**src/rtl/tone_det_pkg.sv**
```systemverilog
// Shared types and helpers for the tone direction decoder.
// Holds the FSM state type, the direction-code layout and the legacy
// per-channel direction constants used by five-channel integrations.
package tone_det_pkg;

  typedef enum logic [1:0] {
    IDLE    = 2'd0,
    QUALIFY = 2'd1,
    HOLD    = 2'd2,
    REARM   = 2'd3
  } state_e;

  // Widest index field supported (NUM_CH up to 8)
  localparam int unsigned MAX_IDX_W = 3;

  // Stop-flag position in the widest direction code; a narrower build
  // places the flag directly above its own index field
  localparam int unsigned STOP_BIT = MAX_IDX_W;

  // Legacy 3-bit direction codes for five-channel users
  localparam logic [2:0] LEGACY_DIR_CH0 = 3'd0;
  localparam logic [2:0] LEGACY_DIR_CH1 = 3'd1;
  localparam logic [2:0] LEGACY_DIR_CH2 = 3'd2;
  localparam logic [2:0] LEGACY_DIR_CH3 = 3'd3;
  localparam logic [2:0] LEGACY_DIR_CH4 = 3'd4;

  // Build a {stop, idx} code with the stop flag at bit idx_w; bits above
  // idx_w are zero so callers can slice out [idx_w:0]
  function automatic logic [MAX_IDX_W:0] mk_dir(input logic                 stop,
                                                input logic [MAX_IDX_W-1:0] idx,
                                                input int unsigned          idx_w);
    logic [MAX_IDX_W:0] mask;
    mask = ({{MAX_IDX_W{1'b0}}, 1'b1} << idx_w) - 1'b1;
    return ({1'b0, idx} & mask) | ({{MAX_IDX_W{1'b0}}, stop} << idx_w);
  endfunction

endpackage

```
**src/rtl/tone_qual_channel.sv**
```systemverilog
// One tone channel's qualify tracker: counts consecutive-high samples,
// tolerating low runs up to GAP_CYCLES, and flags the sample that
// completes a QUAL_CYCLES run.
module tone_qual_channel #(
  parameter int unsigned CNT_W       = 25,
  parameter int unsigned QUAL_CYCLES = 12_500_000,
  parameter int unsigned GAP_CYCLES  = 0
) (
  input  logic clk,
  input  logic rst_n,
  input  logic en_i,
  input  logic clr_i,
  input  logic tone_i,
  output logic hit_o,
  output logic active_o
);

  localparam logic [CNT_W-1:0] QUAL_MAX  = CNT_W'(QUAL_CYCLES);
  localparam logic [CNT_W-1:0] QUAL_LAST = CNT_W'(QUAL_CYCLES - 1);
  localparam logic [CNT_W-1:0] GAP_MAX   = CNT_W'(GAP_CYCLES);

  logic [CNT_W-1:0] qual_q, qual_d;
  logic [CNT_W-1:0] gap_q, gap_d;

  // This sample brings the run to QUAL_CYCLES
  assign hit_o    = en_i && tone_i && (qual_q >= QUAL_LAST);
  assign active_o = |qual_q;

  // Next-state for the run and dropout counters
  always_comb begin
    qual_d = qual_q;
    gap_d  = gap_q;
    if (clr_i) begin
      qual_d = '0;
      gap_d  = '0;
    end else if (en_i) begin
      if (tone_i) begin
        qual_d = (qual_q >= QUAL_MAX) ? QUAL_MAX : qual_q + CNT_W'(1);
        gap_d  = '0;
      end else if (gap_q >= GAP_MAX) begin
        qual_d = '0;
        gap_d  = '0;
      end else begin
        gap_d = gap_q + CNT_W'(1);
      end
    end
  end

  // Counter registers
  always_ff @(posedge clk or negedge rst_n) begin
    if (!rst_n) begin
      qual_q <= '0;
      gap_q  <= '0;
    end else begin
      qual_q <= qual_d;
      gap_q  <= gap_d;
    end
  end

endmodule

```
**src/rtl/tone_direction_decoder.sv**
```systemverilog
// N-channel tone qualifier and direction decoder.
// A channel whose tone persists for QUAL_CYCLES (with dropouts up to
// GAP_CYCLES) is presented as {0, idx} for HOLD_CYCLES or until
// junction_ack, then STOP; re-arms once all tones are low.
// Build option: define TONE_SYNC_EN to pass tone_in through a 2-flop
// synchroniser per bit (adds 2 cycles of latency).
module tone_direction_decoder
  import tone_det_pkg::*;
#(
  parameter int unsigned NUM_CH      = 5,
  parameter int unsigned IDX_W       = $clog2(NUM_CH),
  parameter int unsigned CNT_W       = 25,
  parameter int unsigned QUAL_CYCLES = 12_500_000,
  parameter int unsigned GAP_CYCLES  = 0,
  parameter int unsigned HOLD_CYCLES = 25_000_000
) (
  input  logic              clk,
  input  logic              rst_n,
  input  logic [NUM_CH-1:0] tone_in,
  input  logic              junction_ack,
  output logic [IDX_W:0]    td_dir,
  output logic              td_valid,
  output logic              busy
);

  localparam logic [MAX_IDX_W:0] STOP_FULL = mk_dir(1'b1, '0, IDX_W);
  localparam logic [IDX_W:0]     DIR_STOP  = STOP_FULL[IDX_W:0];
  localparam logic [CNT_W-1:0]   HOLD_LAST = CNT_W'(HOLD_CYCLES - 1);

  logic [NUM_CH-1:0] tone_s;

`ifdef TONE_SYNC_EN
  logic [NUM_CH-1:0] sync1_q, sync2_q;

  // Two-stage synchroniser for the asynchronous tone flags
  always_ff @(posedge clk or negedge rst_n) begin
    if (!rst_n) begin
      sync1_q <= '0;
      sync2_q <= '0;
    end else begin
      sync1_q <= tone_in;
      sync2_q <= sync1_q;
    end
  end

  assign tone_s = sync2_q;
`else
  assign tone_s = tone_in;
`endif

  state_e           state_q;
  logic [IDX_W:0]   td_dir_q;
  logic             td_valid_q;
  logic             busy_q;
  logic [CNT_W-1:0] hold_cnt_q;

  logic              cnt_en;
  logic              cnt_clr;
  logic              any_hit;
  logic              any_active;
  logic [NUM_CH-1:0] hit;
  logic [NUM_CH-1:0] active;
  logic [IDX_W-1:0]  win_idx;
  logic [MAX_IDX_W:0] win_full;
  logic [IDX_W:0]    win_dir;

  assign cnt_en     = (state_q == IDLE) || (state_q == QUALIFY);
  assign any_hit    = |hit;
  assign any_active = |active;
  // Counters run only while arming and restart from zero once a channel wins
  assign cnt_clr    = !cnt_en || any_hit;

  for (genvar g = 0; g < NUM_CH; g++) begin : g_ch
    tone_qual_channel #(
      .CNT_W      (CNT_W),
      .QUAL_CYCLES(QUAL_CYCLES),
      .GAP_CYCLES (GAP_CYCLES)
    ) u_ch (
      .clk     (clk),
      .rst_n   (rst_n),
      .en_i    (cnt_en),
      .clr_i   (cnt_clr),
      .tone_i  (tone_s[g]),
      .hit_o   (hit[g]),
      .active_o(active[g])
    );
  end

  // Priority encoder: lowest qualifying index wins
  always_comb begin
    win_idx = '0;
    for (int unsigned i = 0; i < NUM_CH; i++) begin
      if (hit[NUM_CH-1-i]) win_idx = IDX_W'(NUM_CH - 1 - i);
    end
  end

  assign win_full = mk_dir(1'b0, MAX_IDX_W'(win_idx), IDX_W);
  assign win_dir  = win_full[IDX_W:0];

  // Control FSM with registered direction, valid pulse, busy and hold counter
  always_ff @(posedge clk or negedge rst_n) begin
    if (!rst_n) begin
      state_q    <= IDLE;
      td_dir_q   <= DIR_STOP;
      td_valid_q <= 1'b0;
      busy_q     <= 1'b0;
      hold_cnt_q <= '0;
    end else begin
      td_valid_q <= 1'b0;
      case (state_q)
        IDLE, QUALIFY: begin
          if (any_hit) begin
            state_q    <= HOLD;
            td_dir_q   <= win_dir;
            td_valid_q <= 1'b1;
            busy_q     <= 1'b1;
            hold_cnt_q <= '0;
          end else if (state_q == IDLE && any_active) begin
            state_q <= QUALIFY;
          end else if (state_q == QUALIFY && !any_active) begin
            state_q <= IDLE;
          end
        end
        HOLD: begin
          if (junction_ack || hold_cnt_q == HOLD_LAST) begin
            state_q    <= REARM;
            td_dir_q   <= DIR_STOP;
            hold_cnt_q <= '0;
          end else begin
            hold_cnt_q <= hold_cnt_q + CNT_W'(1);
          end
        end
        REARM: begin
          if (tone_s == '0) begin
            state_q <= IDLE;
            busy_q  <= 1'b0;
          end
        end
        default: begin
          state_q    <= IDLE;
          td_dir_q   <= DIR_STOP;
          busy_q     <= 1'b0;
          hold_cnt_q <= '0;
        end
      endcase
    end
  end

  assign td_dir   = td_dir_q;
  assign td_valid = td_valid_q;
  assign busy     = busy_q;

endmodule

```
**config.mk**
```make
export PLATFORM = asap7
export DESIGN_NAME = tone_direction_decoder
export DESIGN_NICKNAME = d
export VERILOG_FILES = /design/src/rtl/tone_det_pkg.sv /design/src/rtl/tone_qual_channel.sv /design/src/rtl/tone_direction_decoder.sv
export SDC_FILE = /design/constraint.sdc
export NUM_CORES = 1
export LEC_CHECK = 0
export BUFFER_PORTS_ARGS = -buffer_cell BUFx3_ASAP7_75t_R
export CAP_MARGIN = 20
export CORE_MARGIN = 1.5
export CORE_UTILIZATION = 60
export CORNER = WC
export CTS_CLUSTER_DIAMETER = 40
export DETAILED_ROUTE_END_ITERATION = 8
export PLACE_DENSITY = 0.78
export SYNTH_ARGS = -nofsm -noshare
export SYNTH_HDL_FRONTEND = slang
export SYNTH_HIERARCHICAL = 1
export SYNTH_MINIMUM_KEEP_SIZE = 0
export SYNTH_SLANG_ARGS = --single-unit
```
**constraint.sdc**
```tcl
# times in ps, capacitances in fF
create_clock -name clk -period 1335 [get_ports clk]
set_clock_uncertainty 20 [all_clocks]
set_input_delay 66.75 -clock clk [delete_from_list [all_inputs] [get_ports clk]]
set_output_delay 66.75 -clock clk [all_outputs]
set_load 1 [all_outputs]
```
Word level (Yosys, flattened, before mapping) --
Cells that the tools add are included.
Word-level totals: output and inout port bits 6, word-level logic and storage cells 105, flip-flop bits (word level) 158
Operators by class: mux-type cells 42, add/sub/neg operators 6, magnitude comparators 10, equal/unequal tests 8, reductions and logical operators 29
Operator list (count):
- $mux W25 | 22
- $ge A25 B24 Y1 const B | 10
- $add A25 B1 Y25 const B | 6
- $reduce_or A125 Y1 | 1
- $pmux W25 S2 | 1
- $eq A25 B25 Y1 const B | 1
- $mux W3 | 5
- $logic_and A1 B1 Y1 | 12
- $mux W2 | 5
- $reduce_and A3 Y1 | 3
- $mux W4 | 2
- $pmux W4 S2 | 1
- $ne A2 B2 Y1 const B | 3
- $pmux W2 S3 | 1
- $reduce_bool A2 Y1 | 3
- $logic_not A5 Y1 | 1
- $reduce_or A5 Y1 | 1
- $eq A2 B2 Y1 const B | 2
- $mux W1 | 4
- $ne A4 B4 Y1 const B | 1
- $logic_or A1 B1 Y1 | 3
- $eq A2 B1 Y1 const B | 1
- $logic_not A1 Y1 | 2
- $logic_not A2 Y1 | 1
- 3 further kinds | 3

Longest topological paths before layout --
Gate-level depths: netlist of the first run.
word-level depth 11, depth in mapped cells 16

By module --
Netlist of the first run, hierarchy kept.
By module, submodules not included:
- tone_qual_channel | times used 5, seq. area each 9.098 um^2, cells each 185, area each 25.005 um^2
- tone_direction_decoder | times used 1, seq. area each 12.510 um^2, cells each 190, area each 27.629 um^2

Worst setup path after synthesis of the first run --
Ideal clock, no wire load.
path type register to register, start point register g_ch[1].u_ch.qual_q[17], end point register g_ch[0].u_ch.qual_q[16], required time 1280.9 ps, stages on the path, launching flop included 17, data arrival time 891.5 ps, setup time 34.1 ps, setup slack 389.4 ps, cells stage by stage DFFASRHQNx1 > BUFx4f > OR5x1 > OR5x1 > AO21x1 > BUFx6f > NAND2x1 > OA21x2 > NOR2x1 > NAND2x1 > OR3x1 > BUFx2 > NOR2x2 > OR5x2 > OR5x1 > XOR2x2 > OA21x2
On the way: cells in the longest elaborated chain, start to end 5, elaborated cells between the ends (all ways) 6
Ends and longest elaborated chain:
- start: declaration | line tone_qual_channel.sv:22 | logic [CNT_W-1:0] qual_q, qual_d;
- start signal: assignment | line tone_qual_channel.sv:55 | qual_q <= qual_d;
- $ge A25 B24 Y1 * | line tone_qual_channel.sv:26 | assign hit_o = en_i && tone_i && (qual_q >= QUAL_LAST);
- $logic_and A1 B1 Y1 * | line tone_qual_channel.sv:26
- via hit[1] | line tone_direction_decoder.sv:61 | logic [NUM_CH-1:0] hit;
- $reduce_or A5 Y1 * | line tone_direction_decoder.sv:68 | assign any_hit = |hit;
- $logic_or A1 B1 Y1 * | line tone_direction_decoder.sv:71 | assign cnt_clr = !cnt_en || any_hit;
- via cnt_clr | line tone_direction_decoder.sv:58 | logic cnt_clr;
- $mux W25 or $reduce_bool A2 Y1 (tied branches)
- end signal: assignment | line tone_qual_channel.sv:55
- end: declaration | line tone_qual_channel.sv:22
The timed path passes the listed nets; every way through them passes the cells marked *. A chain may end at the register's enable or synchronous reset.

Worst setup path after layout of the first run --
start point register g_ch[0].u_ch.qual_q[17], end point register g_ch[1].u_ch.qual_q[16]
On the way: cells in the longest elaborated chain, start to end 5, elaborated cells between the ends (all ways) 6
Ends and longest elaborated chain (line):
- $ge A25 B24 Y1 * | tone_qual_channel.sv:26
- $logic_and A1 B1 Y1 * | tone_qual_channel.sv:26
- via hit[0] | tone_direction_decoder.sv:61
- $reduce_or A5 Y1 * | tone_direction_decoder.sv:68
- $logic_or A1 B1 Y1 * | tone_direction_decoder.sv:71
- $mux W25 or $reduce_bool A2 Y1 (tied branches)
Marked as above.

==> flow_summary.json, run 1 <==
{
  "status": "complete, no violations",
  "portBuffers": 13,
  "synth_top_area_cell": "DFFASRHQNx1",
  "worstPathArrival_ps": 1168,
  "drc": 0,
  "htreeDepth": 4,
  "cts_buffers": 17,
  "postCtsSetupRepairBufs": 0,
  "power.internal_uw": 120,
  "io_pins": 14,
  "initial_core_util": 0.612,
  "vias": 11386,
  "finalInstanceArea_sq_um": 163,
  "setup-tns-final_ps": 0,
  "ant_nets": 0,
  "path_clk_slew_ps": 24,
  "worst_pin_slew_ps": 183,
  "grt_max_degree": 89,
  "hold_viol": 0,
  "cts_buffer_depth": 2,
  "synthesis.area_sq_um": 153,
  "area_delta_synth_final_pct": 6.54,
  "ff_latch_area_sq_um": 58.0,
  "clock-root-buffer": "BUFx4",
  "total_power_uw": 180,
  "clockPowerShare": 0.529,
  "cts_tree": "built",
  "ys_types": 43,
  "report.final.setup_viol": 0,
  "ys_seq_area_frac": 0.380,
  "overflow": 0,
  "crit_chain": "OR5x1 > OR5x1 > AO21x1 > NAND2x1 > OA21x2 > NOR2x1 > NAND2x1 > OR3x1 > BUFx5 > NOR2x2 > OR5x2 > OR5x1 > XOR2x2 > OA21x2",
  "drt_wl_total_microns": 2930,
  "worstPathRequired_ps": 1407,
  "async_reset_ff_frac": 1.00,
  "power_frac_comb": 0.110,
  "dr.pass1.iters": 4,
  "nets": 1241,
  "max_cap_violations": 0,
  "multi_input_area_sq_um": 81.7,
  "yosysTopAreaCellShare": 0.380,
  "critPathKind": "flop to flop",
  "p_sw_uw": 58.0,
  "place_hpwl_microns": 2060,
  "crit_buf_inv": 1,
  "die_height_microns": 19.0,
  "synthFlopType": "DFFASRHQNx1",
  "switching_share": 0.322,
  "max-vdd-ir-drop_uv": 1060,
  "min_path_type": "input pin to flop",
  "insertion_delay_ps": 127,
  "fp.dieW_microns": 19.0,
  "cp_slowest_cell": "DFFASRHQNx1",
  "setup_ws_ps": 239,
  "dp_slack_ps": 258,
  "netlist_instances": 1115,
  "p_leak_uw": 1.78,
  "seqPwrFrac": 0.361,
  "slew_headroom": 0.427,
  "post_dp_cell_area_sq_um": 157,
  "finalCritPeriodShare": 0.821,
  "core_area_sq_um": 249,
  "drt_iter0_markers": 392,
  "crit_path_start_kind": "flop",
  "powerDensity_mw_per_mm2": 1110,
  "row_count": 58,
  "slew_violations": 0,
  "wl_per_cell_microns": 2.15,
  "layout-drive-gt1-share": 0.248,
  "post-route-min-period_ps": 1096,
  "max_stage_delay_ps": 132,
  "grt_pass1_vias": 9807,
  "yosysWarnings": 37,
  "ys_ff_latch": 153,
  "grt_pass1_wl_microns": 4770,
  "clock.fmax_ghz": 0.913,
  "die_area_sq_um": 359,
  "vias_per_cell": 8.36,
  "wl_m3_microns": 1480,
  "cts.sinks": 153,
  "dr_wl_m4_microns": 307,
  "track_usage": 0.0967,
  "fillers": 1317,
  "worstPathMaxFanout": 28,
  "synth.avg_cell_area_sq_um": 0.137,
  "cp-end-kind": "flop",
  "wl_m2_microns": 1110,
  "rsz0062_at_grt": "no",
  "gp_congestion": 0.569,
  "crit_family": "simple AND/OR/NAND/NOR gates",
  "final_cell_mix": "153 x DFFASRHQNx1, 153 x TIEHIx1, 131 x INVx1, 102 x OR3x1, 58 x OA21x2",
  "ys_top_cells_by_area": "DFFASRHQNx1 38%, OR3x1 5.8%, OA21x2 3.9%",
  "cpMostUsedCell": "OR5x1",
  "diodes": 0
}
power by group through the flow:
stage          clock network [uW]  logic, uW  registers (uW)
5_1_grt                       100       20.8            65.1
6_report                     95.3       19.8            64.9
3_5_place_dp                    0       19.3            66.4
3_3_place_gp                    0       19.2            66.4
2_1_floorplan                   0       15.5            66.0
4_1_cts                      96.3       19.7            64.9
cells in the mapped netlist (all sizes together), types with 11 or more instances:
master,n
INV,131
XOR2,32
AOI21,27
AND5,26
NAND2,29
OR3,108
AO21,41
BUF,69
AND4,55
OR4,67
OAI21,23
DFFASRHQN,153
OAI22,20
AND3,42
AND2,45
OR5,38
OR2,28
AO221,20
OA21,58
OA211,34
AOI211,11
NOR2,32
worst min-delay path, cell delays in order:
cell	delay, ps
BUFx3	22
OR4x1	27
AND2x2	30
final timing paths:
path,endpoint,slack (ps),cells after the start,from
worst max-delay path,g_ch[1].u_ch/qual_q[16]$_DFFE_PN0P_,239,14,g_ch[0].u_ch/qual_q[17]$_DFFE_PN0P_
worst min-delay path,state_q[1]$_DFFE_PN0P_,7,3,tone_in[4]
worst max register to register,g_ch[1].u_ch/qual_q[16]$_DFFE_PN0P_,239,14,g_ch[0].u_ch/qual_q[17]$_DFFE_PN0P_
worst min register to register,g_ch[3].u_ch/qual_q[21]$_DFFE_PN0P_,73,1,g_ch[3].u_ch/qual_q[21]$_DFFE_PN0P_
max in group asynchronous,td_dir[3]$_DFFE_PN1P_,1186,4,rst_n
min in group asynchronous,g_ch[4].u_ch/qual_q[9]$_DFFE_PN0P_,15,4,rst_n
registers in the layout (all words and copies together), names as in the netlist:
register / cells
g_ch.u_ch/qual_q: 120
state_q: 2
hold_cnt_q: 25
td_valid: 1
td_dir: 4
busy: 1
stage by stage:
step	utilization	std cells	hold WS, ps
CTS	0.652	1362	5.61
floorplan	-	1262	3.91
finish	0.652	1362	6.88
detailed placement	0.630	1326	73.9
global route	0.652	1362	2.22
global placement	0.630	1326	73.4
layout make-up:
class,count,share of cell area
multi-input combinational,756,0.502
timing repair buffer,21,0.0121
inverter,131,0.0352
clock buffer,21,0.0239
clock inverter,11,0.00789
tap,116,0.0208
sequential,153,0.357
tie,153,0.0411
kinds of logic (layout without fill, tap and decap cells):
| family | Yosys count | after routing | share of synthesized area |
|---|---|---|---|
| and+or+nand+nor | 476 | 476 | 0.307 |
| xor gates and xnor gates | 38 | 38 | 0.0400 |
| DFF | 153 | 153 | 0.380 |
| other | 6 | 153 | 0.00172 |
| buffers and inverters | 200 | 184 | 0.0832 |
| AOI/OAI and AO/OA | 242 | 242 | 0.188 |
repair_timing:
action	CTS	global route
hold endpoints to repair	90	0
hold buffers	4	0
setup endpoints to repair	0	0
per-layer routing:
layer  up-vias  part of all wire  global-route usage
M5           0             0.015              0.0154
M7           -                 0                   0
M2        6351              0.38               0.247
M3         801              0.50               0.194
M6           0                 0                   0
M1        4180                 -                   -
M4          54              0.10              0.0162
Power figures use the tool's default switching activity.
==> run 2, diff against run 1 <==
==> constraint.sdc (replaced) <==
# times in ps, capacitances in fF
create_clock -name clk -period 1050 [get_ports clk]
set_clock_uncertainty 20 [all_clocks]
set_input_delay 52.5 -clock clk [delete_from_list [all_inputs] [get_ports clk]]
set_output_delay 52.5 -clock clk [all_outputs]
set_load 1 [all_outputs]
==> run 2 against run 1 <==
  * Setup slack lost 180 ps
  * Register-to-register slack got worse by 180 ps
  * Via count increased by 0.83%
  * Clock power grew 31%
  * Utilization increased by 1.1 points
  * First-iteration DRC count increased by 5.4%
  * Worst hold slack got worse by 3.0 ps
  * Clock-buffer cell count is 2 lower
  * Sequential cell count did not move
  * Critical endpoint is now g_ch[3].u_ch/qual_q[16]$_DFFE_PN0P_
  * Largest cell class unchanged
  * Largest power group unchanged
==> flow_summary.json, run 2 (synthesized netlist as in run 1, its figures left out) <==
{
  "die_area_sq_um": 359,
  "place_hpwl_microns": 2100,
  "setup-tns-final_ps": 0,
  "nets": 1272,
  "row_count": 58,
  "cts_buffer_depth": 2,
  "area_delta_synth_final_pct": 8.27,
  "hold_viol": 0,
  "die_height_microns": 19.0,
  "vias_per_cell": 8.24,
  "cts.sinks": 153,
  "regMostFlops": "g_ch.u_ch/qual_q",
  "grt_pass1_vias": 10008,
  "io_pins": 14,
  "gp_congestion": 0.550,
  "worstPathMaxFanout": 11,
  "critPathKind": "flop to flop",
  "report.final.setup_viol": 0,
  "grt_pass1_wl_microns": 4910,
  "worst_pin_slew_ps": 201,
  "multi_input_area_sq_um": 81.7,
  "crit_path_start_kind": "flop",
  "wl_m2_microns": 1100,
  "finalInstanceArea_sq_um": 165,
  "ant_nets": 0,
  "wl_m3_microns": 1590,
  "finalCritPeriodShare": 0.943,
  "fillers": 1349,
  "portBuffers": 13,
  "powerDensity_mw_per_mm2": 1410,
  "dr_wl_m4_microns": 299,
  "max-vdd-ir-drop_uv": 1010,
  "initial_core_util": 0.612,
  "wl_per_cell_microns": 2.16,
  "vias": 11480,
  "cts_tree": "built",
  "worstPathArrival_ps": 1063,
  "htreeDepth": 4,
  "clock-root-buffer": "BUFx4",
  "clock.fmax_ghz": 1.01,
  "drt_iter0_markers": 413,
  "path_clk_slew_ps": 24,
  "grt_max_degree": 91,
  "post-route-min-period_ps": 990,
  "status": "complete, no violations",
  "insertion_delay_ps": 128,
  "dr.pass1.iters": 4,
  "post_dp_cell_area_sq_um": 159,
  "min_path_type": "input pin to flop",
  "rsz0062_at_grt": "no",
  "layout-drive-gt1-share": 0.266,
  "drc": 0,
  "cts_buffers": 17,
  "cp-end-kind": "flop",
  "final_cell_mix": "153 x DFFASRHQNx1, 153 x TIEHIx1, 131 x INVx1, 102 x OR3x1, 58 x OA21x2",
  "core_area_sq_um": 249,
  "slew_violations": 0,
  "fp.dieW_microns": 19.0,
  "track_usage": 0.0994,
  "slew_headroom": 0.373,
  "drt_wl_total_microns": 3010,
  "diodes": 0,
  "max_cap_violations": 0,
  "worstPathRequired_ps": 1123,
  "largest_reg_flops": 120,
  "ff_latch_area_sq_um": 58.0,
  "p_leak_uw": 1.84,
  "overflow": 0
}
[run 2: cell count changes in the layout (fill, tap and decap cells not counted), sizes merged]
cell and change:
INV +1, CKINVDC +1, BUF +29
[run 2: cell type report]
| class | instances | area share |
|---|---|---|
| tie | 153 | 0.0405 |
| clock buffer | 19 | 0.0228 |
| clock inverter | 13 | 0.0106 |
| inverter | 131 | 0.0347 |
| sequential | 153 | 0.351 |
| timing repair buffer | 52 | 0.0258 |
| multi-input combinational | 756 | 0.494 |
| tap | 116 | 0.0205 |
[run 2: report_power, final]
part	leakage, uW	switching [uW]	internal (uW)	total [uW]
sequential	0.285	2.43	78.9	81.6
combinational	1.45	14.9	10.1	26.5
clock	0.101	59.4	65.0	125
total	1.84	76.8	154	233
[run 2: through the flow]
step / total power [uW] / setup WS, ps / cells / hold WS [ps] / utilization
6_report: 233 / 59.8 / 1393 / 3.86 / 0.663
5_1_grt: 240 / 32.3 / 1393 / 2.00 / 0.663
4_1_cts: 233 / 67.1 / 1393 / 0.629 / 0.663
3_5_place_dp: 109 / 75.1 / 1352 / 72.8 / 0.637
3_3_place_gp: 109 / 85.2 / 1352 / 72.3 / 0.637
2_1_floorplan: 103 / 104 / 1262 / -10.3 / -
[run 2: critical path, cell delays in order, from the launching register on]
cell	delay (ps)
DFFASRHQNx1	116
OR5x1	100
OR5x1	85
AO21x1	72
NAND2x1	45
OA21x2	51
NOR2x1	30
NAND2x1	27
OR3x1	64
BUFx6f	53
NOR2x2	21
OR5x2	104
OR5x1	82
XOR2x2	54
OA21x2	31
[run 2: final timing paths]
check | start | slack, ps | to | cells after the start
max | g_ch[2].u_ch/qual_q[20]$_DFFE_PN0P_ | 60 | g_ch[3].u_ch/qual_q[16]$_DFFE_PN0P_ | 14
min | tone_in[1] | 4 | g_ch[1].u_ch/qual_q[10]$_DFFE_PN0P_ | 4
max reg2reg | g_ch[2].u_ch/qual_q[20]$_DFFE_PN0P_ | 60 | g_ch[3].u_ch/qual_q[16]$_DFFE_PN0P_ | 14
min reg2reg | g_ch[1].u_ch/qual_q[21]$_DFFE_PN0P_ | 73 | g_ch[1].u_ch/qual_q[21]$_DFFE_PN0P_ | 1
max in group asynchronous | rst_n | 896 | td_dir[3]$_DFFE_PN1P_ | 4
min in group asynchronous | rst_n | 4 | g_ch[2].u_ch/qual_q[2]$_DFFE_PN0P_ | 4
[run 2: repair_timing]
item                      4_1_cts  5_1_grt
hold endpoints to repair       95        0
setup buffers                   0        0
hold buffers                    9        0
[run 2: per-layer routing]
metal / global-route usage / vias up / part of all wire
M2: 0.246 / 6467 / 0.36
M4: 0.0171 / 32 / 0.099
M3: 0.206 / 739 / 0.53
M5: 0.0148 / 0 / 0.0086
M1: - / 4242 / -
M7: 0 / - / 0
M6: 0 / 0 / 0
==> run 3, diff against run 2 <==
--- a/config.mk
+++ b/config.mk
@@ -5,14 +5,16 @@
 export SDC_FILE = /design/constraint.sdc
 export NUM_CORES = 1
 export LEC_CHECK = 0
+export ABC_AREA = 1
 export BUFFER_PORTS_ARGS = -buffer_cell BUFx3_ASAP7_75t_R
 export CAP_MARGIN = 20
 export CORE_MARGIN = 1.5
-export CORE_UTILIZATION = 60
+export CORE_UTILIZATION = 30
 export CORNER = WC
 export CTS_CLUSTER_DIAMETER = 40
 export DETAILED_ROUTE_END_ITERATION = 8
-export PLACE_DENSITY = 0.78
+export MAX_ROUTING_LAYER = M5
+export PLACE_DENSITY = 0.45
 export SYNTH_ARGS = -nofsm -noshare
 export SYNTH_HDL_FRONTEND = slang
 export SYNTH_HIERARCHICAL = 1
==> run 3 against run 2 <==
  * Worst hold slack improved by 4.3 ps
  * Synthesized cell count rose by 23%
  * Wire length rose by 23%
  * Sequential power increased by 35%
  * Critical path depth increased by 1
  * Clock-buffer cell count shrank 2
  * Die area rose by 110%
  * Utilization is 33 points lower
  * Sequential share of layout area fell by 6.0 points
  * Sequential cell count stayed put
  * Final cell count increased by 24%
  * Clock power is 29% higher
==> flow_summary.json, run 3 <==
{
  "finalInstanceArea_sq_um": 199,
  "worstReg2RegStart": "g_ch[4].u_ch/qual_q[9]$_DFFE_PN0P_",
  "yosysWarnings": 37,
  "post-route-util": 0.328,
  "yosysMostFrequentCell": "NOR2x1",
  "synth-simple-area-share": 0.409,
  "hold_viol": 0,
  "insertion_delay_ps": 124,
  "yosysTopAreaCellShare": 0.316,
  "synth_comb_area_leader": "simple AND/OR/NAND/NOR gates",
  "wl_m3_microns": 1790,
  "post-route-min-period_ps": 906,
  "vias_per_cell": 6.66,
  "synthesis.area_sq_um": 184,
  "slew_violations": 0,
  "cp-end-kind": "flop",
  "rsz0062_at_grt": "no",
  "worstPathMaxFanout": 13,
  "critPathKind": "flop to flop",
  "dr_wl_m4_microns": 145,
  "crit_path_start_kind": "flop",
  "fp.dieW_microns": 27.7,
  "final_cell_mix": "214 x NOR2x1, 203 x NAND2x1, 153 x DFFASRHQNx1, 153 x TIEHIx1, 132 x OAI21x1",
  "async_reset_ff_frac": 1.00,
  "report.final.setup_viol": 0,
  "reg2reg_depth": 15,
  "reg2reg_setup_slack_ps": 144,
  "ys_types": 32,
  "p_leak_uw": 2.12,
  "powerDensity_mw_per_mm2": 1980,
  "slew_headroom": 0.277,
  "drt_iter0_markers": 210,
  "clock.fmax_ghz": 1.10,
  "synthFlopType": "DFFASRHQNx1",
  "ys_top_cells_by_area": "DFFASRHQNx1 32%, NOR2x1 10%, NAND2x1 9.7%",
  "netlist_instances": 1375,
  "ys_ff_latch": 153,
  "setup-tns-final_ps": 0,
  "grt_pass1_vias": 10790,
  "io_pins": 14,
  "grt_max_degree": 64,
  "ff_latch_area_sq_um": 58.0,
  "nets": 1537,
  "track_usage": 0.0789,
  "finalCritPeriodShare": 0.863,
  "synth_fa_ha_area_frac": 0,
  "overflow": 0,
  "drc": 0,
  "initial_core_util": 0.302,
  "largest_reg_flops": 120,
  "cts_buffer_depth": 2,
  "worst_pin_slew_ps": 231,
  "core_area_sq_um": 608,
  "dr.pass1.iters": 3,
  "die_height_microns": 27.7,
  "worstPathArrival_ps": 965,
  "htreeDepth": 4,
  "synth.avg_cell_area_sq_um": 0.134,
  "clock-root-buffer": "BUFx8",
  "reg2reg_to": "g_ch[0].u_ch/qual_q[21]$_DFFE_PN0P_",
  "gp_congestion": 0.610,
  "area_delta_synth_final_pct": 8.50,
  "cts_tree": "built",
  "grt_pass1_wl_microns": 5860,
  "synthTopCellsByCount": "214 x NOR2x1, 203 x NAND2x1, 153 x DFFASRHQNx1, 132 x OAI21x1, 124 x INVx1",
  "cts.sinks": 153,
  "post_dp_cell_area_sq_um": 192,
  "ys_seq_area_frac": 0.316,
  "final_common_cell": "NOR2x1",
  "wl_per_cell_microns": 2.15,
  "regMostFlops": "g_ch.u_ch/qual_q",
  "synth-xor-area-share": 0.0620,
  "place_hpwl_microns": 2760,
  "layout-drive-gt1-share": 0.213,
  "worstPathRequired_ps": 1108,
  "status": "complete, no violations",
  "row_count": 91,
  "synth_top_area_cell": "DFFASRHQNx1",
  "drt_wl_total_microns": 3700,
  "max-vdd-ir-drop_uv": 1240,
  "synth_compound_gate_area_share": 0.144,
  "max_cap_violations": 0,
  "diodes": 0,
  "multi_input_area_sq_um": 113,
  "portBuffers": 13,
  "vias": 11489,
  "cts_buffers": 17,
  "min_path_type": "input pin to async pin",
  "die_area_sq_um": 770,
  "wl_m2_microns": 1710,
  "fillers": 2937,
  "path_clk_slew_ps": 20,
  "ant_nets": 0
}
## run 3: layout make-up
cell class / instances / area share
multi-input combinational: 1031 / 0.567
sequential: 153 / 0.291
tie: 153 / 0.0336
inverter: 132 / 0.0295
clock buffer: 17 / 0.0266
tap: 182 / 0.0266
timing repair buffer: 41 / 0.0172
clock inverter: 15 / 0.00848
## run 3: worst max-delay path by stage
stage	to	start	cells past startpoint
after floorplan	g_ch[0].u_ch/qual_q[16]$_DFFE_PN0P_	g_ch[1].u_ch/qual_q[17]$_DFFE_PN0P_	16
after global placement	g_ch[0].u_ch/qual_q[19]$_DFFE_PN0P_	g_ch[4].u_ch/qual_q[9]$_DFFE_PN0P_	15
after detailed placement	g_ch[0].u_ch/qual_q[21]$_DFFE_PN0P_	g_ch[4].u_ch/qual_q[9]$_DFFE_PN0P_	15
after CTS	g_ch[0].u_ch/qual_q[21]$_DFFE_PN0P_	g_ch[4].u_ch/qual_q[9]$_DFFE_PN0P_	15
after global routing	g_ch[0].u_ch/qual_q[21]$_DFFE_PN0P_	g_ch[4].u_ch/qual_q[9]$_DFFE_PN0P_	15
final	g_ch[0].u_ch/qual_q[21]$_DFFE_PN0P_	g_ch[4].u_ch/qual_q[9]$_DFFE_PN0P_	15
## run 3: repair_timing
action	CTS	global route
hold endpoints to repair	64	0
hold buffers	4	0
setup buffers	0	0
## run 3: stage by stage
stage	hold WS [ps]	std cells	power, uW	setup WS, ps
after floorplan	-10.3	1522	224	247
after global placement	60.3	1688	236	154
after detailed placement	63.6	1688	236	144
after CTS	7.20	1724	400	136
after global routing	8.55	1724	412	102
final	8.18	1724	394	144
## run 3: metal layers
layer	vias to the layer above	track usage	part of all wire
M1	4543	-	-
M4	47	0.0160	0.039
M3	243	0.116	0.48
M6	0	-	0
M5	0	0.0140	0.015
M7	-	-	0
M2	6656	0.151	0.46
## run 3: cell families after synthesis
logic type                Yosys count
buffers and inverters             185
xor gates and xnor gates           71
other                               6
AOI/OAI and AO/OA                 230
and+or+nand+nor                   730
DFF                               153
## run 3: critical path: stages (launching register included)
cell         delay [ps]
DFFASRHQNx1         128
INVx1                31
NOR2x1               22
NAND2x1              33
NOR2x2               23
NAND3x1              28
NAND2x2              51
OA21x2               53
INVx1                21
AND4x1               64
INVx1                77
BUFx2                62
INVx1                19
AND3x1              114
INVx1                81
OAI21x1              32
## run 3: where the power goes
| group | total, uW | leakage (uW) | internal, uW | switching (uW) |
|---|---|---|---|---|
| sequential | 110 | 0.281 | 94.3 | 15.4 |
| clock | 161 | 0.141 | 92.4 | 68.2 |
| combinational | 123 | 1.70 | 42.2 | 79.2 |
| total | 394 | 2.12 | 229 | 163 |
